## config.mk

```make
export PLATFORM = ihp-sg13g2
export DESIGN_NAME = race_scheduler
export DESIGN_NICKNAME = d
export VERILOG_FILES = /design/src/rtl/race_pkg.sv /design/src/rtl/rr_arb3.sv /design/src/rtl/race_scheduler.sv
export SDC_FILE = /design/constraint.sdc
export NUM_CORES = 1
export LEC_CHECK = 0
export BUFFER_PORTS_ARGS = -buffer_cell sg13g2_buf_4
export CAP_MARGIN = 20
export CORE_MARGIN = 22
export CORE_UTILIZATION = 40
export CTS_CLUSTER_DIAMETER = 60
export DETAILED_ROUTE_END_ITERATION = 16
export PLACE_DENSITY_LB_ADDON = 0.15
export SETUP_SLACK_MARGIN = 0.02
export SLEW_MARGIN = 10
export SYNTH_ARGS = -nofsm -noshare
export SYNTH_HDL_FRONTEND = slang
export SYNTH_SLANG_ARGS = --single-unit
```

## constraint.sdc

```tcl
create_clock -name clk -period 1.5 [get_ports clk]
set_input_delay 0.225 -clock clk [delete_from_list [all_inputs] [get_ports clk]]
set_output_delay 0.225 -clock clk [all_outputs]
set_load 0.01 [all_outputs]
```

## src/rtl/race_pkg.sv

```systemverilog
// +----------------------------------------------------------------------+
// | race_pkg : shared ids, frame limit, state type and helpers for the   |
// |            three-animal race scheduler.                              |
// | Rev 1.0                                                              |
// +----------------------------------------------------------------------+
`default_nettype none

package race_pkg;

    localparam logic [1:0] ID_CAT     = 2'b00;
    localparam logic [1:0] ID_DOG     = 2'b01;
    localparam logic [1:0] ID_MOUSE   = 2'b10;
    localparam logic [1:0] FRAME_LAST = 2'd3;

    typedef enum logic [2:0] {
        INIT_CAT   = 3'd0,
        INIT_DOG   = 3'd1,
        INIT_MOUSE = 3'd2,
        ARB        = 3'd3,
        HOLD       = 3'd4,
        WIN        = 3'd5
    } state_t;

    // Round-robin successor: cat -> dog -> mouse -> cat (unused id 3 maps to cat).
    function automatic logic [1:0] next_id(input logic [1:0] id);
        case (id)
            ID_CAT:  next_id = ID_DOG;
            ID_DOG:  next_id = ID_MOUSE;
            default: next_id = ID_CAT;
        endcase
    endfunction

    function automatic logic [1:0] sat_inc(input logic [1:0] frame);
        sat_inc = (frame == FRAME_LAST) ? FRAME_LAST : frame + 2'd1;
    endfunction

endpackage

`default_nettype wire

```

## src/rtl/rr_arb3.sv

```systemverilog
// +----------------------------------------------------------------------+
// | rr_arb3 : combinational 3-way round-robin arbiter; search starts at  |
// |           the animal after 'last'.                                   |
// | Rev 1.0                                                              |
// +----------------------------------------------------------------------+
`default_nettype none

module rr_arb3
    import race_pkg::*;
(
    input  logic [2:0] pending,
    input  logic [1:0] last,
    output logic [2:0] gnt_onehot,
    output logic [1:0] gnt_id,
    output logic       any
);

    logic [3:0] w_pend4;
    logic [1:0] w_cand;
    logic       w_found;

    always_comb begin
        w_pend4    = {1'b0, pending};
        w_cand     = next_id(last);
        w_found    = 1'b0;
        gnt_id     = ID_CAT;
        gnt_onehot = '0;
        for (int k = 0; k < 3; k++) begin
            if (!w_found && w_pend4[w_cand]) begin
                w_found = 1'b1;
                gnt_id  = w_cand;
            end
            w_cand = next_id(w_cand);
        end
        any = w_found;
        if (w_found) begin
            gnt_onehot = 3'(4'b0001 << gnt_id);
        end
    end

endmodule

`default_nettype wire

```

## src/rtl/race_scheduler.sv

```systemverilog
// +----------------------------------------------------------------------+
// | race_scheduler : sequences the race display mode word, arbitrates    |
// |                  advance requests, tracks positions and the winner.  |
// | Rev 1.0                                                              |
// +----------------------------------------------------------------------+
`default_nettype none

module race_scheduler
    import race_pkg::*;
#(
    parameter int HOLD_TICKS = 1000,
    parameter int CW         = 10
) (
    input  logic       clk,
    input  logic       rst,
    input  logic [2:0] req,
    input  logic       start,
    output logic [3:0] mode,
    output logic [2:0] grant,
    output logic [5:0] pos,
    output logic [1:0] winner,
    output logic       win_valid,
    output logic       busy
);

    localparam logic [CW-1:0] c_hold_last = CW'(HOLD_TICKS - 1);

    state_t          r_state;
    state_t          w_state_nxt;
    logic [CW-1:0]   r_cnt;
    logic [2:0]      r_req_q;
    logic [2:0]      r_pending;
    logic [1:0]      r_last;
    logic [3:0]      r_mode;
    logic [2:0]      r_grant;
    logic [2:0][1:0] r_pos;
    logic [1:0]      r_winner;
    logic            r_win_valid;

    logic [2:0]      w_rise;
    logic [2:0]      w_gnt_onehot;
    logic [1:0]      w_gnt_id;
    logic            w_any;
    logic            w_busy;
    logic            w_cnt_done;
    logic [1:0]      w_pos_gnt;
    logic [1:0]      w_pos_last;

    assign w_rise     = req & ~r_req_q;
    assign w_busy     = (r_state != ARB) && (r_state != WIN);
    assign w_cnt_done = (r_cnt == c_hold_last);

    rr_arb3 u_arb (
        .pending    (r_pending),
        .last       (r_last),
        .gnt_onehot (w_gnt_onehot),
        .gnt_id     (w_gnt_id),
        .any        (w_any)
    );

    always_comb begin
        w_pos_gnt  = r_pos[2];
        w_pos_last = r_pos[2];
        case (w_gnt_id)
            ID_CAT:  w_pos_gnt = r_pos[0];
            ID_DOG:  w_pos_gnt = r_pos[1];
            default: w_pos_gnt = r_pos[2];
        endcase
        case (r_last)
            ID_CAT:  w_pos_last = r_pos[0];
            ID_DOG:  w_pos_last = r_pos[1];
            default: w_pos_last = r_pos[2];
        endcase
    end

    always_comb begin
        w_state_nxt = r_state;
        case (r_state)
            INIT_CAT:   if (w_cnt_done) w_state_nxt = INIT_DOG;
            INIT_DOG:   if (w_cnt_done) w_state_nxt = INIT_MOUSE;
            INIT_MOUSE: if (w_cnt_done) w_state_nxt = ARB;
            ARB:        if (w_any)      w_state_nxt = HOLD;
            HOLD: begin
                if (w_cnt_done) begin
                    w_state_nxt = (w_pos_last == FRAME_LAST) ? WIN : ARB;
                end
            end
            WIN:        if (start)      w_state_nxt = INIT_CAT;
            default:                    w_state_nxt = INIT_CAT;
        endcase
    end

    always_ff @(posedge clk) begin
        if (rst) begin
            r_state     <= INIT_CAT;
            r_cnt       <= '0;
            r_req_q     <= req;
            r_pending   <= '0;
            r_last      <= ID_MOUSE;
            r_mode      <= 4'b0000;
            r_grant     <= '0;
            r_pos       <= '0;
            r_winner    <= ID_CAT;
            r_win_valid <= 1'b0;
        end else begin
            r_state <= w_state_nxt;
            r_req_q <= req;
            r_grant <= '0;
            if (w_busy) begin
                r_cnt <= w_cnt_done ? '0 : r_cnt + CW'(1);
            end else begin
                r_cnt <= '0;
            end
            case (r_state)
                INIT_CAT: begin
                    r_pending <= '0;
                    if (w_cnt_done) r_mode <= {ID_DOG, 2'b00};
                end
                INIT_DOG: begin
                    r_pending <= '0;
                    if (w_cnt_done) r_mode <= {ID_MOUSE, 2'b00};
                end
                ARB: begin
                    // A rise on the grant edge re-queues the same animal.
                    r_pending <= (r_pending & ~w_gnt_onehot) | w_rise;
                    if (w_any) begin
                        for (int i = 0; i < 3; i++) begin
                            if (w_gnt_onehot[i]) r_pos[i] <= sat_inc(r_pos[i]);
                        end
                        r_mode  <= {w_gnt_id, sat_inc(w_pos_gnt)};
                        r_grant <= w_gnt_onehot;
                        r_last  <= w_gnt_id;
                    end
                end
                HOLD: begin
                    r_pending <= r_pending | w_rise;
                    if (w_cnt_done && (w_pos_last == FRAME_LAST)) begin
                        r_winner    <= r_last;
                        r_win_valid <= 1'b1;
                    end
                end
                WIN: begin
                    r_pending <= '0;
                    if (start) begin
                        r_win_valid <= 1'b0;
                        r_pos       <= '0;
                        r_mode      <= {ID_CAT, 2'b00};
                    end
                end
                default: r_pending <= '0;
            endcase
        end
    end

    assign mode      = r_mode;
    assign grant     = r_grant;
    assign pos       = r_pos;
    assign winner    = r_winner;
    assign win_valid = r_win_valid;
    assign busy      = w_busy;

endmodule

`default_nettype wire

```

==> results of run 1 <==
worst max-delay path by stage:
stage                       from        end  slack, ns  cells after the start
detailed placement  r_pending[1]    mode[3]       0.16                      5
global route        r_pending[1]    mode[3]       0.04                      5
CTS                 r_pending[1]    mode[3]       0.14                      5
global placement    r_pending[1]    mode[0]       0.16                      5
floorplan               r_cnt[6]  winner[0]       0.40                      5
finish              r_pending[1]    mode[3]       0.15                      5
through the flow:
stage                     setup WS, ns  utilization, %
after global placement          0.1614           47.55
final                           0.1517           49.31
after detailed placement        0.1570           47.55
after CTS                       0.1438           49.31
after floorplan                 0.4032               -
after global routing           0.03591           49.31
per-layer routing:
metal	vias to the layer above	GRT usage [%]
Metal5	-	0
Metal3	12	7.908
Metal4	0	0.1047
Metal2	664	12.33
Metal1	829	-
cell families (layout without fill, tap and decap cells):
kind of cell	count (synthesis)	in the layout	share of synthesized area, %
flops	37	37	53.08
xor+xnor	9	9	3.826
compound gates	43	43	13.44
mux	2	2	1.063
buf+inv	17	52	3.879
simple gates	95	95	24.50
other cells	1	37	0.2125
Yosys cell counts, drive strengths merged:
| cell | number | area share [%] |
|---|---|---|
| a21o | 4 | 1.5 |
| a21oi | 16 | 4.3 |
| a221oi | 9 | 3.8 |
| a22oi | 3 | 0.95 |
| and2 | 7 | 1.9 |
| and3 | 1 | 0.37 |
| buf | 7 | 2.3 |
| dfrbpq | 37 | 53 |
| inv | 10 | 1.6 |
| mux2 | 2 | 1.1 |
| nand2 | 15 | 3.2 |
| nand2b | 13 | 3.6 |
| nand3 | 6 | 1.6 |
| nand3b | 2 | 0.74 |
| nand4 | 2 | 0.64 |
| nor2 | 22 | 4.8 |
| nor2b | 16 | 4.3 |
| nor3 | 7 | 1.9 |
| nor4 | 1 | 0.64 |
| o21ai | 11 | 2.9 |
| or2 | 2 | 0.53 |
| or4 | 1 | 0.43 |
| tiehi | 1 | 0.21 |
| xnor2 | 5 | 2.1 |
| xor2 | 4 | 1.7 |
state kept, by name, summed over array words and instances, names as in the netlist:
register   cells
r_state        3
mode           4
r_pending      3
r_last         2
r_req_q        3
win_valid      1
r_cnt         10
pos            6
grant          3
winner         2
final cells by class:
| cell class | instances | area, um2 | area share, % |
|---|---|---|---|
| tie | 37 | 268.5 | 6.514 |
| clock inverter | 3 | 16.33 | 0.3961 |
| timing repair buffer | 30 | 377.4 | 9.155 |
| multi-input combinational | 149 | 1462 | 35.48 |
| clock buffer | 9 | 130.6 | 3.169 |
| sequential | 37 | 1813 | 43.97 |
| inverter | 10 | 54.43 | 1.320 |
worst register-to-register path, stage delays in order, from the launching register on:
cell      delay (ns)
dfrbpq_1        0.24
nor3_1          0.28
nor2_2          0.17
a221oi_1        0.30
a221oi_1        0.12
nor3_1          0.11
where the power goes:
part	switching (W)	internal [W]
Sequential	0.00000478	0.00134
Clock	0.000226	0.000226
Combinational	0.0000224	0.0000156
Total	0.000253	0.00158
==> results.json, run 1 <==
{
  "core-area_mm2": 0.008361,
  "drive_above_1_share_pct": 12.36,
  "rr_endpoint": "mode[3]",
  "path_class": "reg -> reg",
  "final_nets": 280,
  "hp-start": "req[0]",
  "grt_max_degree": 9,
  "cp_slowest_cell": "a221oi_1",
  "io_pins": 23,
  "syn_area_mm2": 0.003415,
  "gp_congestion": 0.4795,
  "tapCellCount": 0,
  "yosys.cell_types.count": 30,
  "yosysWarnings": 1,
  "grt_pass1_vias": 1589,
  "grt_pass1_wl_um": 9763,
  "h-tree-depth": 3,
  "cp.required_ns": 1.59,
  "fin_area_mm2": 0.004122,
  "cts_buffers": 9,
  "power.total_w": 0.001831,
  "fin_skew_ns": 0.006786,
  "fp.dieArea_mm2": 0.01860,
  "outcome": "finished clean",
  "fin_setup_tns_ns": 0,
  "hold_depth": 1,
  "vias_per_cell": 5.473,
  "grt.total_usage_pct": 4.943,
  "cts_setup_buffers": 0,
  "worstPathMaxFanout": 8,
  "drcViolationCount": 0,
  "wirelength_um": 5969,
  "max_freq_mhz": 741.7,
  "regToRegSetupSlack_ns": 0.15,
  "core.rowCount": 24,
  "placed_area_mm2": 0.003975,
  "rr_worst_depth": 5,
  "metal2_length_um": 3079,
  "crit_path_end_kind": "flop",
  "place_inst": 263,
  "die_y_um": 136.4,
  "antenna_found_initial": 0,
  "cp.arrival_ns": 1.44,
  "slew_viol_final": 0,
  "areaGrowthSynthToFinish_pct": 20.72,
  "post-route-period-util_pct": 89.88,
  "via_count": 1505,
  "slew_headroom_pct": 84.22,
  "cp-start-kind": "flop",
  "cts_tree": "built",
  "gr-total-overflow": 0,
  "synth_cells": 204,
  "drv_fanout": 0,
  "final-setup-viol-count": 0,
  "rsz0062_at_grt": "false",
  "hold_viol": 0,
  "ys_seq_area_share_pct": 53.08,
  "die_width_um": 136.4,
  "hpwlAfterDp_um": 4644,
  "antenna_cells": 0,
  "route.metal3.wl_um": 2799,
  "drt_first_pass_iters": 4,
  "drtAntennaViolNets": 0,
  "highest_layer": "Metal4",
  "min_period_ns": 1.348,
  "insertion_delay_ns": 0.23,
  "path_clk_slew_ns": 0.04,
  "maxCapViolations": 0,
  "wl_metal4_um": 90,
  "cts_resized": 0,
  "holdWs_ns": 0.08779,
  "power.leakage_nw": 279.0,
  "start_util_pct": 40.84,
  "crit_chain": "nor3_1 > nor2_2 > a221oi_1 > a221oi_1 > nor3_1",
  "fillers": 512,
  "path_buf_inv": 0,
  "syn_avg_cell_area_um2": 16.74,
  "routedWlPerCell_um": 21.71,
  "worstMarginPinSlew_ns": 0.3956,
  "portBuffers": 22,
  "ys_seq_elements": 37,
  "powerDensity_mw_per_mm2": 444.1,
  "root_buffer": "buf_4",
  "layout_common_cells": "dfrbpq_1, tiehi, buf_4",
  "hold_path_end": "r_req_q[0]",
  "r2r-start": "r_pending[1]",
  "slowest_delay_ns": 0.30,
  "clock_path_buffers": 2,
  "path_delay_family": "simple AND/OR/NAND/NOR gates",
  "cts_hold_buf": 0,
  "drtIter0Drc": 72,
  "min_path_type": "in -> reg",
  "finalNonFillerCells": 275,
  "cts_sinks": 37,
  "vdd_drop_max_uv": 3411
}
Note: power is estimated with default switching activity, not from simulation.
==> run 2, diff against run 1 <==
- CORE_UTILIZATION: 40 -> 30
==> run 2 against run 1 <==
  * Maximum frequency is 5.3% higher
  * Die area is 22% higher
  * Design area is 0.18% higher
  * Largest cell class unchanged
  * Highest routed layer unchanged
==> results.json, run 2 (synthesis gave the netlist of run 1 again) <==
{
  "startpoint": "r_cnt[5]",
  "via_count": 1465,
  "holdWs_ns": 0.07649,
  "worstPathMaxFanout": 5,
  "die_y_um": 150.7,
  "final-setup-viol-count": 0,
  "metal2_length_um": 2954,
  "die_width_um": 150.7,
  "hold_depth": 1,
  "hpwlAfterDp_um": 4642,
  "areaGrowthSynthToFinish_pct": 20.94,
  "rr_worst_depth": 5,
  "fp.dieArea_mm2": 0.02271,
  "busiest_layer": "Metal2",
  "start_util_pct": 30.28,
  "largest_reg_flops": 10,
  "core.rowCount": 28,
  "slew_viol_final": 0,
  "power.leakage_nw": 455.9,
  "rsz0062_at_grt": "false",
  "top_register": "r_cnt",
  "crit_path_end_kind": "flop",
  "gr-total-overflow": 0,
  "drt_first_pass_iters": 4,
  "final_nets": 281,
  "grt_use_metal2_pct": 9.152,
  "hold_viol": 0,
  "h-tree-depth": 3,
  "cp-start-kind": "flop",
  "cp.arrival_ns": 1.39,
  "post-route-period-util_pct": 85.35,
  "use_metal3_pct": 7.332,
  "wl_metal4_um": 36,
  "crit_chain": "nand4_1 > nor4_2 > nand3_1 > mux2_1 > nor2b_1",
  "antenna_cells": 0,
  "cts_setup_buffers": 0,
  "slew_headroom_pct": 88.33,
  "cp.required_ns": 1.61,
  "gp_congestion": 0.4795,
  "drv_fanout": 0,
  "grt_pass1_vias": 1601,
  "insertion_delay_ns": 0.24,
  "path_clk_slew_ns": 0.04,
  "worstMarginPinSlew_ns": 0.2927,
  "cts_sinks": 37,
  "path_class": "reg -> reg",
  "wirelength_um": 6030,
  "drtAntennaViolNets": 0,
  "min_path_type": "in -> reg",
  "fin_setup_tns_ns": 0,
  "portBuffers": 22,
  "regToRegSetupSlack_ns": 0.22,
  "routedWlPerCell_um": 21.85,
  "antenna_found_initial": 0,
  "cts_hold_buf": 0,
  "vias_per_cell": 5.308,
  "slowest_delay_ns": 0.25,
  "fin_skew_ns": 0.002889,
  "rr_endpoint": "winner[0]",
  "layout_common_cells": "dfrbpq_1, tiehi, buf_4",
  "min_period_ns": 1.280,
  "cp_slowest_cell": "nor4_2",
  "cts_resized": 0,
  "grt_pass1_wl_um": 9691,
  "cp-endpoint": "winner[0]",
  "max_freq_mhz": 781.1,
  "grt.total_usage_pct": 4.074,
  "drcViolationCount": 0,
  "tapCellCount": 0,
  "maxCapViolations": 0,
  "fillers": 749,
  "grt_max_degree": 9,
  "core-area_mm2": 0.01128,
  "register_area_mm2": 0.001813,
  "route.metal3.wl_um": 3040,
  "clock_path_buffers": 2,
  "cts_tree": "built",
  "outcome": "finished clean",
  "final_util_pct": 36.62,
  "multi_input_area_mm2": 0.001462,
  "cts_buffers": 9,
  "root_buffer": "buf_4",
  "grtUsagemetal4_pct": 0,
  "drtIter0Drc": 52,
  "hp-start": "req[2]",
  "powerDensity_mw_per_mm2": 445.5,
  "r2r-start": "r_cnt[5]",
  "vdd_drop_max_uv": 2582,
  "drive_above_1_share_pct": 12.32,
  "io_pins": 23
}
-- run 2: cell types whose count changed in the layout (fill, tap and decap cells not counted), sizes merged --
cell / before / now
buf: 39 / 40
-- run 2: routing by layer --
metal / up-vias / part of all wire (%)
Metal5: - / 0
Metal4: 0 / 0.60
Metal3: 10 / 50
Metal2: 622 / 49
Metal1: 833 / -
-- run 2: how the worst min path moves through the flow --
stage	end	slack, ns
after global placement	r_cnt[0]	0.29
after CTS	r_req_q[0]	0.07
final	r_req_q[2]	0.08
after floorplan	r_req_q[0]	0.26
after global routing	r_req_q[2]	0.04
after detailed placement	mode[0]	0.29
-- run 2: layout make-up --
type	instances	share of cell area, %
sequential	37	43.89
multi-input combinational	149	35.41
timing repair buffer	31	9.315
tie	37	6.503
clock buffer	9	3.163
inverter	10	1.318
clock inverter	3	0.3954
-- run 2: where the power goes --
| part | internal (W) | switching [W] | total [W] |
|---|---|---|---|
| Sequential | 0.00134 | 0.00000459 | 0.00134 |
| Clock | 0.000225 | 0.000236 | 0.000462 |
| Combinational | 0.0000156 | 0.0000212 | 0.0000367 |
-- run 2: worst max-delay path: cells and delay by family (launching register included) --
family / cells / cell delay (ns)
mux: 1 / 0.18
flops: 1 / 0.23
simple gates: 4 / 0.75
-- run 2: through the flow --
step / power [W] / area [um2] / setup WS (ns) / cells
detailed placement: 0.001394 / 3983 / 0.2095 / 264
floorplan: 0.001381 / 3676 / 0.4032 / 240
global placement: 0.001393 / 3983 / 0.2532 / 264
CTS: 0.001859 / 4130 / 0.1751 / 276
global route: 0.001904 / 4130 / 0.02344 / 276
finish: 0.001840 / 4130 / 0.2197 / 276
==> run 3, diff against run 2 <==
==> constraint.sdc (replaced) <==
create_clock -name clk -period 1.2 [get_ports clk]
set_input_delay 0.12 -clock clk [delete_from_list [all_inputs] [get_ports clk]]
set_output_delay 0.12 -clock clk [all_outputs]
set_load 0.01 [all_outputs]
==> run 3 against run 2 <==
  * Routed wire length is 6.6% higher
  * Sequential cell count stayed put
  * Sequential power is 25% higher
  * Combinational power is 64% higher
  * Setup slack worse by 0.17 ns
  * Clock skew is 0.0070 ns higher
  * Via count is 11% higher
  * Non-clock buffer count is 34 higher
  * Power is 26% higher
  * Final cell count is 12% higher
  * Critical endpoint is now winner[1]
  * Largest cell class unchanged
==> results.json, run 3 (synthesis gave the netlist of run 1 again) <==
{
  "final_util_pct": 39.49,
  "hold_viol": 0,
  "slew_headroom_pct": 90.73,
  "rr_worst_depth": 6,
  "final-setup-viol-count": 0,
  "areaGrowthSynthToFinish_pct": 30.45,
  "io_pins": 23,
  "drive_above_1_share_pct": 16.13,
  "power.leakage_nw": 443.3,
  "final_common_cell": "tiehi",
  "portBuffers": 22,
  "layout_common_cells": "tiehi, dfrbpq_1, buf_1",
  "cts_tree": "built",
  "slew_viol_final": 0,
  "grt_pass1_wl_um": 10100,
  "crit_path_end_kind": "flop",
  "max_freq_mhz": 871.6,
  "min_path_type": "in -> reg",
  "metal2_length_um": 3107,
  "start_util_pct": 30.28,
  "via_count": 1630,
  "grt_max_degree": 9,
  "gp_congestion": 0.4818,
  "rsz0062_at_grt": "true",
  "worstMarginPinSlew_ns": 0.2325,
  "worstPathMaxFanout": 3,
  "post-route-period-util_pct": 95.61,
  "path_class": "reg -> reg",
  "wirelength_um": 6425,
  "fin_setup_tns_ns": 0,
  "route.metal3.wl_um": 3282,
  "core.rowCount": 28,
  "cp_slowest_cell": "dfrbpq_1",
  "die_y_um": 150.7,
  "routedWlPerCell_um": 20.73,
  "insertion_delay_ns": 0.24,
  "antenna_cells": 0,
  "slowest_delay_ns": 0.19,
  "path_clk_slew_ns": 0.04,
  "holdWs_ns": 0.04052,
  "drtIter0Drc": 47,
  "path_buf_inv": 1,
  "drt_first_pass_iters": 4,
  "largest_reg_flops": 10,
  "crit_chain": "nand4_1 > nor4_2 > buf_2 > nand3_1 > mux2_1 > nor2b_1",
  "cts_buffers": 9,
  "hold_depth": 2,
  "maxCapViolations": 0,
  "drtAntennaViolNets": 0,
  "cp.required_ns": 1.31,
  "tapCellCount": 0,
  "root_buffer": "buf_4",
  "antenna_found_initial": 0,
  "die_width_um": 150.7,
  "path_delay_family": "simple AND/OR/NAND/NOR gates",
  "final_nets": 315,
  "cts_sinks": 37,
  "powerDensity_mw_per_mm2": 520.3,
  "grt.total_usage_pct": 4.219,
  "vias_per_cell": 5.258,
  "worst-path-stages": 6,
  "core-area_mm2": 0.01128,
  "fp.dieArea_mm2": 0.02271,
  "vdd_drop_max_uv": 4430,
  "min_period_ns": 1.147,
  "wl_metal4_um": 34,
  "drcViolationCount": 0,
  "dp_slack_ns": -0.04485,
  "outcome": "finished clean",
  "cp-start-kind": "flop",
  "fin_skew_ns": 0.009932,
  "grt_pass1_vias": 1789,
  "clock_path_buffers": 2,
  "gr-total-overflow": 0,
  "power.total_w": 0.002317,
  "cp.arrival_ns": 1.26,
  "layout_setup_ws_ns": 0.05267,
  "h-tree-depth": 3,
  "top_register": "r_cnt",
  "drv_fanout": 0,
  "hpwlAfterDp_um": 4907
}
-- run 3: changes by cell type in the layout (fill, tap and decap cells not counted), moves of 2 or more --
cell,delta
buf_1,+23
buf_2,+8
dfrbpq_1,-2
dfrbpq_2,+2
dlygate4sd3_1,+3
nor3_1,-2
nor3_2,+2
-- run 3: cell type report --
class                           count  area (um2)
Fill cell                         723        6824
Sequential cell                    37        1816
Multi-Input combinational cell    149        1495
Timing Repair Buffer               65       673.1
Tie cell                           37       268.5
Clock buffer                        9       130.6
Inverter                           10       54.43
Clock inverter                      3       16.33
-- run 3: stage by stage --
stage / cells / cell area [um2]
2_1_floorplan: 240 / 3676
3_3_place_gp: 290 / 4177
3_5_place_dp: 290 / 4177
4_1_cts: 306 / 4384
5_1_grt: 310 / 4454
6_report: 310 / 4454
-- run 3: worst paths after layout --
| path | end | start | slack (ns) |
|---|---|---|---|
| max reg2reg | winner[1] | r_cnt[8] | 0.05 |
| max | winner[1] | r_cnt[8] | 0.05 |
| min | mode[1] | rst | 0.04 |
| min reg2reg | mode[1] | mode[1] | 0.30 |
-- run 3: what timing repair did --
item | 4_1_cts | 5_1_grt
gates resized for setup | 2 | 11
endpoints found under the setup margin | 5 | 20
hold buffers | 3 | 0
pin swaps | 2 | 7
setup buffers | 1 | 4
endpoints found under the hold margin | 3 | 0
-- run 3: metal layers --
layer	up-vias	part of all wire [%]	global-route usage (%)
Metal1	897	-	-
Metal2	725	48	9.424
Metal3	8	51	7.633
Metal4	0	0.53	0
Metal5	-	0	0
-- run 3: power by group --
| part | internal (W) | total, W | switching (W) |
|---|---|---|---|
| Clock | 0.000282 | 0.000584 | 0.000301 |
| Combinational | 0.0000283 | 0.0000601 | 0.0000318 |
| Sequential | 0.00167 | 0.00167 | 0.00000341 |
| Total | 0.00198 | 0.00232 | 0.000336 |
